<file path="src/rtl/ball_rom_arbiter.sv">
// Round-robin arbiter sharing one ball sprite ROM; maps (size, dx, dy) to a linear address. Optional macro BALL_ARB_PRIO0_EN: req[0] always wins.
// Latency: capture edge E -> rsp_valid after edge E+1; one lookup per cycle at full throughput.
// Backpressure: rsp_valid & !rsp_ready holds s2, holds s1 when valid, and suppresses ack.
module ball_rom_arbiter #(
    parameter int N_REQ   = 4,
    parameter int COORD_W = 5,
    localparam int ID_W   = $clog2(N_REQ)
) (
    input  logic                     Clk,
    input  logic                     Reset_n,
    input  logic [N_REQ-1:0]         req,
    input  logic [2*N_REQ-1:0]       req_size,
    input  logic [COORD_W*N_REQ-1:0] req_dx,
    input  logic [COORD_W*N_REQ-1:0] req_dy,
    output logic [N_REQ-1:0]         ack,
    output logic [18:0]              rom_addr,
    output logic [1:0]               rom_size,
    input  logic [3:0]               rom_data,
    output logic                     rsp_valid,
    input  logic                     rsp_ready,
    output logic [ID_W-1:0]          rsp_id,
    output logic [3:0]               rsp_data,
    output logic                     rsp_oob
);

`ifdef BALL_ARB_PRIO0_EN
    localparam logic [ID_W-1:0] RR_RST = ID_W'(1);
`else
    localparam logic [ID_W-1:0] RR_RST = '0;
`endif

    logic [ID_W-1:0]    rr_ptr;
    logic               s1_valid;
    logic [18:0]        s1_addr;
    logic [1:0]         s1_size;
    logic [ID_W-1:0]    s1_id;
    logic               s1_oob;

    logic [1:0]         size_a [N_REQ];
    logic [COORD_W-1:0] dx_a   [N_REQ];
    logic [COORD_W-1:0] dy_a   [N_REQ];

    for (genvar g = 0; g < N_REQ; g++) begin : g_unpack
        assign size_a[g] = req_size[2*g +: 2];
        assign dx_a[g]   = req_dx[COORD_W*g +: COORD_W];
        assign dy_a[g]   = req_dy[COORD_W*g +: COORD_W];
    end

    // Wrap base+k back into the range lo..N_REQ-1.
    function automatic logic [ID_W-1:0] rr_idx(input logic [ID_W-1:0] base, input int k, input int lo);
        int v;
        v = int'(base) + k;
        if (v >= N_REQ) v = v - N_REQ + lo;
        return ID_W'(v);
    endfunction

    logic            gnt_any;
    logic [ID_W-1:0] gnt_id;

    always_comb begin
        gnt_any = 1'b0;
        gnt_id  = '0;
`ifdef BALL_ARB_PRIO0_EN
        if (req[0]) gnt_any = 1'b1;
        for (int k = 0; k < N_REQ-1; k++) begin
            if (!gnt_any && req[rr_idx(rr_ptr, k, 1)]) begin
                gnt_any = 1'b1;
                gnt_id  = rr_idx(rr_ptr, k, 1);
            end
        end
`else
        for (int k = 0; k < N_REQ; k++) begin
            if (!gnt_any && req[rr_idx(rr_ptr, k, 0)]) begin
                gnt_any = 1'b1;
                gnt_id  = rr_idx(rr_ptr, k, 0);
            end
        end
`endif
    end

    logic [ID_W-1:0] next_rr;

    always_comb begin
`ifdef BALL_ARB_PRIO0_EN
        if (gnt_id == '0)                       next_rr = rr_ptr;
        else if (gnt_id == ID_W'(N_REQ-1))      next_rr = ID_W'(1);
        else                                    next_rr = gnt_id + ID_W'(1);
`else
        if (gnt_id == ID_W'(N_REQ-1))           next_rr = '0;
        else                                    next_rr = gnt_id + ID_W'(1);
`endif
    end

    logic [1:0]         sel_size;
    logic [COORD_W-1:0] sel_dx, sel_dy;
    logic [4:0]         diam;
    logic               lk_oob;
    logic [18:0]        lk_addr;

    assign sel_size = size_a[gnt_id];
    assign sel_dx   = dx_a[gnt_id];
    assign sel_dy   = dy_a[gnt_id];

    always_comb begin
        case (sel_size)
            2'd0:    diam = 5'd10;
            2'd1:    diam = 5'd20;
            default: diam = 5'd30;
        endcase
    end

    assign lk_oob  = (int'(sel_dx) >= int'(diam)) || (int'(sel_dy) >= int'(diam));
    assign lk_addr = lk_oob ? 19'd0 : 19'(sel_dy) * 19'(diam) + 19'(sel_dx);

    logic s2_free, s1_adv, s1_load;

    assign s2_free = !rsp_valid || rsp_ready;
    assign s1_adv  = s1_valid && s2_free;
    assign s1_load = Reset_n && gnt_any && (!s1_valid || s1_adv);

    always_comb begin
        ack = '0;
        if (s1_load) ack[gnt_id] = 1'b1;
    end

    assign rom_addr = s1_addr;
    assign rom_size = s1_size;

    always_ff @(posedge Clk or negedge Reset_n) begin
        if (!Reset_n) begin
            rr_ptr   <= RR_RST;
            s1_valid <= 1'b0;
            s1_addr  <= '0;
            s1_size  <= '0;
            s1_id    <= '0;
            s1_oob   <= 1'b0;
        end else if (s1_load) begin
            rr_ptr   <= next_rr;
            s1_valid <= 1'b1;
            s1_addr  <= lk_addr;
            s1_size  <= (sel_size == 2'd3) ? 2'd2 : sel_size;
            s1_id    <= gnt_id;
            s1_oob   <= lk_oob;
        end else if (s1_adv) begin
            s1_valid <= 1'b0;
        end
    end

    always_ff @(posedge Clk or negedge Reset_n) begin
        if (!Reset_n) begin
            rsp_valid <= 1'b0;
            rsp_id    <= '0;
            rsp_data  <= '0;
            rsp_oob   <= 1'b0;
        end else if (s1_adv) begin
            rsp_valid <= 1'b1;
            rsp_id    <= s1_id;
            rsp_data  <= s1_oob ? 4'd0 : rom_data;
            rsp_oob   <= s1_oob;
        end else if (rsp_ready) begin
            rsp_valid <= 1'b0;
        end
    end

endmodule
</file>
<file path="config.mk">
export PLATFORM = asap7
export DESIGN_NAME = ball_rom_arbiter
export DESIGN_NICKNAME = d
export VERILOG_FILES = /design/src/rtl/ball_rom_arbiter.sv
export SDC_FILE = /design/constraint.sdc
export NUM_CORES = 1
export LEC_CHECK = 0
export BUFFER_PORTS_ARGS = -buffer_cell BUFx4_ASAP7_75t_R
export CORE_MARGIN = 1
export CORE_UTILIZATION = 51
export CORNER = TC
export DETAILED_ROUTE_END_ITERATION = 7
export HOLD_SLACK_MARGIN = 8.0
export PLACE_DENSITY_LB_ADDON = 0.05
export REMOVE_ABC_BUFFERS = 1
export SLEW_MARGIN = 30
export SYNTH_ARGS = -nofsm -noshare
export SYNTH_HDL_FRONTEND = slang
export SYNTH_SLANG_ARGS = --single-unit
</file>
<file path="constraint.sdc">
# times in ps, capacitances in fF
create_clock -name Clk -period 1260 [get_ports Clk]
set_input_delay 0 -clock Clk [delete_from_list [all_inputs] [get_ports Clk]]
set_output_delay 0 -clock Clk [all_outputs]
set_load 0.5 [all_outputs]
</file>
* Yosys cells after proc, flatten, opt, wreduce, memory -nomap -nowiden
Index checks and enable logic that the tools add are counted.
** Word-level totals
- Register bits after elaboration :: 35
- Output and inout bits :: 33
** Operators by class
- Add/sub/neg operators :: 9
- $mul :: 1
- Order comparisons :: 13
- Equal/unequal tests :: 3
- Muxes and demuxes :: 41
- Bitwise logic cells :: 1
- Reductions and logical operators :: 18
** Operators by type and width (number)
- $mux W2 :: 12
- $bmux W5 S2 :: 2
- $mux W5 :: 4
- $lt A2 B3 Y1 const B :: 5
- $mux W1 :: 13
- $ge A3 B3 Y1 const B :: 4
- $add A10 B5 Y11 :: 1
- $mux W11 :: 1
- $ge A5 B5 Y1 :: 2
- $mul A5 B5 Y10 :: 1
- $pmux W5 S2 :: 1
- $bmux W1 S2 :: 4
- $mux W4 :: 2
- $sub A2 B1 Y2 const B :: 4
- $logic_and A1 B1 Y1 :: 7
- $add A2 B2 Y3 const B :: 2
- $logic_not A1 Y1 :: 5
- $bmux W2 S2 :: 1
- $eq A2 B2 Y1 const B :: 2
- $reduce_bool A2 Y1 :: 2
- $add A2 B1 Y3 const B :: 1
- $ge A2 B3 Y1 const B :: 1
- $logic_or A1 B1 Y1 :: 3
- $not A2 Y3 :: 1
- other kinds (5) :: 5

* Depth between registers and ports, before layout
Gate-level depths: netlist (run 1).
- Depth in word-level cells :: 23
- Gate-level depth with buffers :: 21
- Depth with buffers taken out :: 19

* Worst setup path after synthesis (run 1)
OpenSTA, ideal clock, no wires.
- Kind :: register -> register
- From :: register rr_ptr[1]
- To :: register s1_addr[9], in the netlist rom_addr[9]
- Library setup time :: 21.0 ps
- Data arrival time :: 764.6 ps
- Slack :: 474.4 ps
- Stages on the path, launching flop included :: 22
- Buffers on the path :: 2
- Period minus slack after synthesis :: 785.6 ps
- Cell sequence :: DFFASRHQNx1 AND2x2 AO21x1 AOI221x1 BUFx3 OR3x1 AND4x1 BUFx2 NAND2x1 AND2x2 AO221x1 FAx1 FAx1 OR3x1 FAx1 INVx1 FAx1 FAx1 OA21x2 OA21x2 OR3x1 NAND2x2
** Between the ends
- Cells in the longest elaborated chain, start to end :: 23
- Elaborated cells on any way between the ends :: 58
- Classes of those cells :: 8 x add/sub; 1 x mul; 6 x order compare; 1 x eq/ne; 31 x mux; 1 x bitwise; 10 x reduce/logical
** Ends and longest elaborated chain
- start: declaration :: line 32 : logic [ID_W-1:0] rr_ptr;
- start signal: assignment :: line 138 : rr_ptr <= next_rr;
- branches (longest 23 deep; another with $add A2 B1 Y3)
- end signal: assignment :: line 140 : s1_addr <= lk_addr;
- end: declaration :: line 34 : logic [18:0] s1_addr;
Parallel ways; which one is timed is not known. The select of a mux whose other input is x is not followed.
A chain may end at the register's enable or synchronous reset.

* Worst setup path after layout (run 1)
Ends and elaborated chain as after synthesis.

==> run summary, run 1 <==
Status: finished clean
HP Class: primary input to flip-flop
Clock Path Buffers: 2
M3 wire length: 391 um
CP Capture Type: flip-flop
Share of cells above drive strength 1: 37.04%
Seq/Total Area, Yosys: 23.30%
Chip width: 11.11 um
GPL Wtd Cong: 0.5460
Max Cap Viol: 0
Root cell of the clock tree: BUFx2
Dominant synthesized flop cell: DFFASRHQNx1
Starting density of the core: 52.33%
First-pass GRT wire length: 1428 um
Worst Path Arrival: 904 ps
M2 WL: 315 um
Setup TNS: 0 ps
DP HPWL: 696 um
Crit path required time: 1297 ps
Syn. warnings: 1
CP max stage cell: OAI21x1
Synth cell types: 40
Vias per std cell: 6.397
Minimum clock period after layout: 866.6 ps
PostCTS Resize Cnt: 0
Final Cycle Share: 68.78%
Crit. path cell count: 18
Hold path cells: 3
Post-Syn Area per Cell: 0.1137 um^2
Ant diodes: 0
H-tree Lvls: 1
Critical path type: flip-flop to flip-flop
Via count: 3,531
Post-Route WL: 854 um
Floorplan die area: 123.3 um^2
Synth area leader: DFFASRHQNx1
Final nets: 555
PortBufs: 82
Worst-skew pair later-pin latency: 52 ps
CTS tree: done
Grt total ovfl: 0
Number of buffers and inverters on the critical path: 1
Vias in the first global route: 3,323
Synth area leaders: DFFASRHQNx1 23%, AND3x1 7.9%, INVx1 6.6%
Asr flop ratio synth: 100.0%
Die height: 11.11 um
DRT iter0 DRCs: 76
Seq cells post-synth: 26
CTS buffer count: 3
RSZ-0062 raised after global routing: no
Multi-input logic area: 26.97 um^2
Slew HR: 44.68%
Fillers: 493
CP dominant cell by count: FAx1
Layout Skew: 4.836 ps
Residual DRC: 0
Largest net degree at the start of global routing: 40
Synthesized instance count: 372
Setup violators final: 0
Gr usage total: 8.655%
M4 WL post-DR: 115 um
Drt pass-1 iters: 3
Netlist Area Pre-Place: 42.30 um^2
P&R area growth vs syn: 26.58%
Storage cell area: 9.856 um^2
I/O pins: 92
Post-synth top area share: 23.30%
Reg2Reg Depth: 18
Crit start category: flip-flop
Clock Pin Slew Worst Setup and Hold Paths: 46 ps
Routed WL per cell: 1.547 um
Hold Vio Cnt, Final: 0
CTS sink count: 26
Tightest Pin Transition: 177.0 ps
Core area: 80.83 um^2
Slew Viols, Final: 0
Crit-path max FO: 29
CP delay by family, top: simple AND/OR/NAND/NOR gates
Post-route ant nets: 0
Crit-path cells: OA211x2 -> OAI21x1 -> OR3x1 -> AND4x1 -> NAND2x1 -> AND2x2 -> AO221x1 -> FAx1 -> FAx1 -> OR3x1 -> FAx1 -> INVx1 -> FAx1 -> FAx1 -> OA21x2 -> OA21x2 -> OR3x1 -> NAND2x2
Worst stage delay on the critical path: 82 ps
Row count: 33
Max Clock Freq: 1154 MHz
[synth_stat cells, types with 3 or more instances]
| cell type | number |
|---|---|
| INVx1 | 64 |
| AND3x1 | 38 |
| OR3x1 | 30 |
| AO21x1 | 28 |
| DFFASRHQNx1 | 26 |
| BUFx2 | 23 |
| NAND2x1 | 19 |
| AND2x2 | 18 |
| OA21x2 | 14 |
| XNOR2x2 | 11 |
| AND4x1 | 10 |
| FAx1 | 9 |
| NOR2x1 | 9 |
| OA211x2 | 9 |
| OAI22x1 | 8 |
| OR4x1 | 8 |
| OR2x2 | 7 |
| OAI21x1 | 6 |
| AO221x1 | 5 |
| AOI21x1 | 3 |
| BUFx6f | 3 |
| MAJx2 | 3 |
[per-layer routing]
| layer | GRT usage, % | part of all wire [%] | vias to the layer above |
|---|---|---|---|
| M1 | - | - | 1429 |
| M2 | 18.09 | 37 | 1864 |
| M3 | 16.76 | 46 | 205 |
| M4 | 4.928 | 13 | 33 |
| M5 | 2.628 | 3.7 | 0 |
| M6 | 0 | 0 | 0 |
| M7 | 0 | 0 | - |
[cell families (layout without fill, tap and decap cells)]
family	count (synthesis)	after routing	synth area share, %
other	2	35	0.2068
adder cells (fa/ha/maj)	12	12	5.274
AO/OA/AOI/OAI	82	82	22.41
flip-flops	26	26	23.30
XOR/XNOR	14	14	5.343
AND/OR/NAND/NOR	143	143	30.75
buffers and inverters	93	174	12.72
[area by class of cell]
cell class                 count  share of cell area, %
inverter                      64                  5.229
clock inverter                 1                 0.1362
tap                           66                  3.595
sequential                    26                  18.41
timing repair buffer         106                  18.98
clock buffer                   3                 0.4085
multi-input combinational    251                  50.38
tie                           35                  2.859
[path summary, 6_finish.rpt]
kind / from / slack (ps) / end
min in group asynchronous: Reset_n / 28 / rsp_id[1]
setup reg to reg: rr_ptr[1] / 393 / rom_addr[9]
setup / recovery: rr_ptr[1] / 393 / rom_addr[9]
hold / removal: req[3] / 10 / s1_valid
max in group asynchronous: Reset_n / 1202 / rom_addr[9]
hold reg to reg: rom_addr[5] / 55 / rom_addr[5]
[cells in the final DEF (no fill, tap or decap), types with 14 or more instances in the layout]
| master | Yosys | final |
|---|---|---|
| OA21x2 | 14 | 14 |
| OR3x1 | 30 | 30 |
| BUFx4 | 0 | 82 |
| BUFx2 | 23 | 24 |
| NAND2x1 | 19 | 19 |
| AND3x1 | 38 | 38 |
| AND2x2 | 18 | 18 |
| AO21x1 | 28 | 28 |
| DFFASRHQNx1 | 26 | 26 |
| INVx1 | 64 | 64 |
| TIEHIx1 | 1 | 26 |
[sequential cells by signal, summed over array words and instances (netlist names)]
name	flops
s1_oob	1
rom_size	2
rsp_oob	1
rsp_valid	1
s1_valid	1
rom_addr	10
s1_id	2
rsp_data	4
rr_ptr	2
rsp_id	2
[metrics by stage]
step | setup WS (ps) | hold WS [ps] | cells | utilization, % | cell area, um^2
floorplan | 387.4 | -21.16 | 376 | - | 41.16
global placement | 412.7 | 14.03 | 527 | 63.98 | 51.72
detailed placement | 398.2 | 14.16 | 527 | 63.98 | 51.72
CTS | 392.7 | 8.054 | 552 | 66.23 | 53.54
global route | 357.4 | 8.513 | 552 | 66.23 | 53.54
finish | 393.4 | 10.40 | 552 | 66.23 | 53.54
[tightest hold or removal path: cells and delay by family]
| family | cells | cell delay [ps] |
|---|---|---|
| buffers and inverters | 1 | 21 |
| AOI/OAI and AO/OA | 1 | 20 |
| and+or+nand+nor | 1 | 19 |
[repair_timing]
item / in CTS / in global routing
hold buffers: 21 / 0
hold endpoints to repair: 34 / 0
setup buffers: 0 / 0
Power of run 1 is left out: the tool's default activity adds up to more than one toggle a clock period on the data nets, which glitch-free logic cannot reach.
==> inputs of run 2 (changes only) <==
==> constraint.sdc (replaced) <==
# times in ps, capacitances in fF
create_clock -name Clk -period 860 [get_ports Clk]
set_input_delay 0 -clock Clk [delete_from_list [all_inputs] [get_ports Clk]]
set_output_delay 0 -clock Clk [all_outputs]
set_load 0.5 [all_outputs]
==> run 2 against run 1 <==
  * Clock skew increased by 2.4 ps
  * Hold slack got worse by 0.097 ps
  * Highest routed layer unchanged
  * Via count increased by 2.0%
  * Non-clock buffer count increased by 7
  * Final area increased by 1.7%
  * Critical path depth unchanged
  * Worst setup slack got worse by 360 ps
  * Wire length increased by 5.9%
  * Die area unchanged
  * Register-to-register slack got worse by 360 ps
  * Largest cell class unchanged
  * First-iteration DRC count increased by 12%
==> run summary, run 2 (synthesis results as in run 1) <==
Status: finished clean
DP HPWL: 697.6 um
Worst-skew pair later-pin latency: 53 ps
Via count: 3,601
Slew Viols, Final: 0
Root cell of the clock tree: BUFx2
DP Cell Count: 530
RSZ-0062 raised after global routing: no
Crit path required time: 896 ps
Final nets: 564
Layout Skew: 7.247 ps
Final Cycle Share: 95.63%
First-pass GRT wire length: 1439 um
Setup violators final: 0
Die height: 11.11 um
Fillers: 478
Crit-path max FO: 39
Core area: 80.83 um^2
Tightest Pin Transition: 118.3 ps
P&R area growth vs syn: 28.75%
Gr usage total: 8.621%
M4 WL post-DR: 110 um
Row count: 33
Post-route insts no fill: 561
Hold Vio Cnt, Final: 0
Slew HR: 63.03%
Post-route ant nets: 0
Leading cell type in the layout, fill and taps excluded: BUFx4
M2 WL: 338 um
Vias per std cell: 6.419
Chip width: 11.11 um
Max Cap Viol: 0
GPL Wtd Cong: 0.5640
Critical path type: flip-flop to flip-flop
Clock Path Buffers: 2
H-tree Lvls: 1
Largest net degree at the start of global routing: 40
PortBufs: 82
RR Endpoint: rom_addr[9]
CTS sink count: 26
Starting density of the core: 52.33%
Most frequent cells in the layout: 82 x BUFx4, 64 x INVx1, 38 x AND3x1, 30 x OR3x1, 28 x AO21x1
Largest register FFs: 10
Post-Route WL: 904 um
Routed WL per cell: 1.611 um
Drt pass-1 iters: 2
I/O pins: 92
PostCTS Resize Cnt: 0
CP Capture Type: flip-flop
Share of cells above drive strength 1: 37.98%
Crit start category: flip-flop
Clock Pin Slew Worst Setup and Hold Paths: 50 ps
Max Clock Freq: 1216 MHz
Ant diodes: 0
Grt total ovfl: 0
M3 wire length: 418 um
Crit path to: rom_addr[9]
Worst Path Arrival: 859 ps
CTS tree: done
Floorplan die area: 123.3 um^2
DRT iter0 DRCs: 85
Minimum clock period after layout: 822.4 ps
Critical Path Start: rr_ptr[1]
Max layer used: M5
Vias in the first global route: 3,335
Worst R2R Setup Slack: 38 ps
Reg2reg start: rr_ptr[1]
Reg2Reg Depth: 18
Residual DRC: 0
CTS buffer count: 3
HP Class: primary input to flip-flop
[run 2: how the worst min path moves through the flow]
| stage | from | endpoint | slack, ps | cells past startpoint |
|---|---|---|---|---|
| floorplan | Reset_n | rom_addr[0] | -21 | 0 |
| global placement | Reset_n | rr_ptr[0] | 14 | 1 |
| detailed placement | Reset_n | rr_ptr[0] | 14 | 1 |
| CTS | req[1] | s1_valid | 8 | 3 |
| global route | rom_data[3] | rsp_data[3] | 9 | 5 |
| finish | rom_data[3] | rsp_data[3] | 10 | 5 |
[run 2: what timing repair did]
item	CTS	global route
endpoints found under the setup margin	0	1
hold buffers	22	1
setup buffers	0	2
endpoints found under the hold margin	35	1
[run 2: critical path, cell delays in order (launching register included)]
cell and delay (ps):
DFFASRHQNx1 83, AND2x2 32, AO21x1 25, AO221x1 35, BUFx6f 32, AND3x1 27
OR4x1 49, NAND2x1 36, NAND2x1 29, FAx1 92, FAx1 67, INVx1 21
FAx1 70, FAx1 52, FAx1 48, OA21x2 33, OA21x2 17, OR3x1 34
NAND2x2 14
[run 2: cell type report]
type	count	area [um^2]	share of cell area (%)
clock buffers	3	0.2187	0.4016
inverters	64	2.799	5.141
tie cells	35	1.531	2.811
flip-flops and latches	26	9.856	18.10
clock inverters	1	0.07290	0.1339
multi-input cells	253	27.19	49.93
repair buffers	113	10.86	19.95
well taps	66	1.925	3.534
[run 2: layer usage]
metal / track usage [%] / vias up
M1: - / 1452
M2: 18.82 / 1926
M3: 16.08 / 190
M4: 4.468 / 33
M5: 3.003 / 0
M6: 0 / 0
M7: 0 / -
[run 2: stage by stage]
step | area (um^2) | TNS [ps] | setup WS [ps] | hold WS (ps) | utilization (%)
floorplan | 41.16 | -18.55 | -12.64 | -21.16 | -
global placement | 52.09 | 0 | 60.92 | 13.77 | 64.45
detailed placement | 52.09 | 0 | 40.15 | 14.33 | 64.45
CTS | 53.99 | 0 | 28.76 | 8.317 | 66.79
global route | 54.46 | 0 | 8.205 | 8.591 | 67.37
finish | 54.46 | 0 | 37.57 | 10.30 | 67.37
Power of run 2 is left out for the same reason.
==> inputs of run 3 (changes only) <==
--- a/config.mk
+++ b/config.mk
@@ -5,11 +5,10 @@
 export SDC_FILE = /design/constraint.sdc
 export NUM_CORES = 1
 export LEC_CHECK = 0
-export BUFFER_PORTS_ARGS = -buffer_cell BUFx4_ASAP7_75t_R
-export CORE_MARGIN = 1
 export CORE_UTILIZATION = 51
 export CORNER = TC
 export DETAILED_ROUTE_END_ITERATION = 7
+export DONT_BUFFER_PORTS = 1
 export HOLD_SLACK_MARGIN = 8.0
 export PLACE_DENSITY_LB_ADDON = 0.05
 export REMOVE_ABC_BUFFERS = 1
==> run 3 against run 2 <==
  * Cell count down 10%
  * Die area unchanged
  * Sequential share of layout area up 2.4 points
  * Count of clock-buffer cells in the layout unchanged
  * Register-to-register slack worse by 13 ps
  * First-iteration DRC count up 5.9%
  * Via count down 6.4%
  * Critical path depth up 3
  * Maximum frequency down 1.5%
  * Flip-flop and latch count unchanged
  * Critical path type unchanged
  * Global-route usage down 0.51 points
  * Hold slack better by 2.5 ps
==> run summary, run 3 (synthesis results as in run 1) <==
Status: finished clean
Starting density of the core: 52.33%
Core area: 80.83 um^2
CP delay by family, top: adder cells
Share of cells above drive strength 1: 29.98%
Minimum clock period after layout: 835.0 ps
HP Class: primary input to flip-flop
PortBufs: 0
Chip width: 11.11 um
Beginning of the worst hold path: req_dx[5]
Crit-path cells: AND2x2 -> AO21x1 -> AOI221x1 -> BUFx6f -> OR3x1 -> AND4x1 -> NAND2x1 -> AND2x2 -> AO221x1 -> FAx1 -> FAx1 -> BUFx3 -> OR3x1 -> FAx1 -> INVx1 -> FAx1 -> FAx1 -> OA21x2 -> OA21x2 -> OR3x1 -> NAND2x2
CTS buffer count: 3
Max Cap Viol: 0
Leading cell type in the layout, fill and taps excluded: INVx1
Fillers: 485
CTS tree: done
Reg2Reg Depth: 21
Worst-skew pair later-pin latency: 54 ps
Residual DRC: 0
Largest net degree at the start of global routing: 30
H-tree Lvls: 1
Crit path required time: 895 ps
Drt pass-1 iters: 4
Clock Pin Slew Worst Setup and Hold Paths: 52 ps
CTS sink count: 26
Max Clock Freq: 1198 MHz
Worst Hold End: rom_addr[0]
Final Cycle Share: 97.10%
DP HPWL: 663.9 um
CP max stage cell: DFFASRHQNx1
Largest register FFs: 10
Slew HR: 61.72%
Most frequent cells in the layout: 64 x INVx1, 41 x BUFx2, 38 x AND3x1, 30 x OR3x1, 28 x AO21x1
Hold Slack: 12.81 ps
Tightest Pin Transition: 122.5 ps
Fin util: 59.36%
Worst stage delay on the critical path: 82 ps
Post-route ant nets: 0
Critical Path Start: rr_ptr[1]
Layout Skew: 9.426 ps
Ant diodes: 0
Setup violators final: 0
P&R area growth vs syn: 13.44%
Critical path type: flip-flop to flip-flop
DRT iter0 DRCs: 90
RR Endpoint: rom_addr[9]
Slew Viols, Final: 0
Reg2reg start: rr_ptr[1]
Vias in the first global route: 3,030
Number of buffers and inverters on the critical path: 3
CP Capture Type: flip-flop
Via count: 3,371
Routed WL per cell: 1.751 um
Crit-path max FO: 29
Root cell of the clock tree: BUFx2
Row count: 33
Worst Path Arrival: 870 ps
GPL Wtd Cong: 0.5641
Gr usage total: 8.113%
Worst R2R Setup Slack: 25 ps
I/O pins: 92
CP dominant cell by count: FAx1
Crit start category: flip-flop
Grt total ovfl: 0
Die height: 11.11 um
Hold path cells: 6
Clock Path Buffers: 2
Vias per std cell: 6.702
Floorplan die area: 123.3 um^2
Final nets: 506
Hold Vio Cnt, Final: 0
First-pass GRT wire length: 1346 um
Post-Route WL: 881 um
-- run 3: cell types whose count changed in the layout (fill, tap and decap cells not counted) --
cell     previous run  this run
BUFx4              82         0
BUFx2              26        41
BUFx3               6        15
AO221x1             5         4
AO221x2             1         2
-- run 3: layout make-up --
cell class	instances	area, um^2	area share (%)
well taps	66	1.925	4.011
clock buffers	3	0.2187	0.4558
repair buffers	55	4.374	9.116
inverters	64	2.799	5.834
tie cells	35	1.531	3.191
clock inverters	1	0.07290	0.1519
multi-input cells	253	27.21	56.70
flip-flops and latches	26	9.856	20.54
-- run 3: repair_timing --
action	CTS	global route
hold endpoints to repair	45	0
gates resized for setup	0	1
setup buffers	0	7
setup endpoints to repair	0	3
hold buffers	38	0
-- run 3: worst max-delay path by stage --
stage / end / slack, ps / depth (start not counted)
after floorplan: rom_addr[9] / -13 / 19
after global placement: rom_addr[9] / 37 / 19
after detailed placement: rom_addr[9] / 25 / 19
after CTS: rom_addr[9] / 13 / 19
after global routing: rom_addr[9] / -0.5 / 21
final: rom_addr[9] / 25 / 21
-- run 3: per-stage QoR --
stage | instance area, um^2 | TNS (ps) | cells | setup WS [ps]
after floorplan | 41.16 | -18.55 | 376 | -12.64
after global routing | 47.98 | -0.4865 | 503 | -0.4865
after global placement | 44.02 | 0 | 452 | 36.78
after detailed placement | 44.02 | 0 | 452 | 25.30
final | 47.98 | 0 | 503 | 24.95
after CTS | 47.08 | 0 | 494 | 12.83
-- run 3: routing by layer --
metal / vias up / GRT usage (%) / wire, um
M2: 1778 / 18.19 / 315
M4: 29 / 4.369 / 124
M7: - / 0 / 0
M3: 229 / 15.08 / 408
M6: 0 / 0 / 0
M1: 1335 / - / -
M5: 0 / 2.184 / 32
-- run 3: worst reg2reg max path: stages, from the launching register on --
cell and delay, ps:
DFFASRHQNx1 82, AND2x2 31, AO21x1 25, AOI221x1 27, BUFx6f 35, OR3x1 32, AND4x1 59, NAND2x1 20
AND2x2 29, AO221x1 38, FAx1 69, FAx1 71, BUFx3 27, OR3x1 31, FAx1 22, INVx1 20
FAx1 47, FAx1 53, OA21x2 34, OA21x2 17, OR3x1 34, NAND2x2 14
Power of run 3 is left out for the same reason.
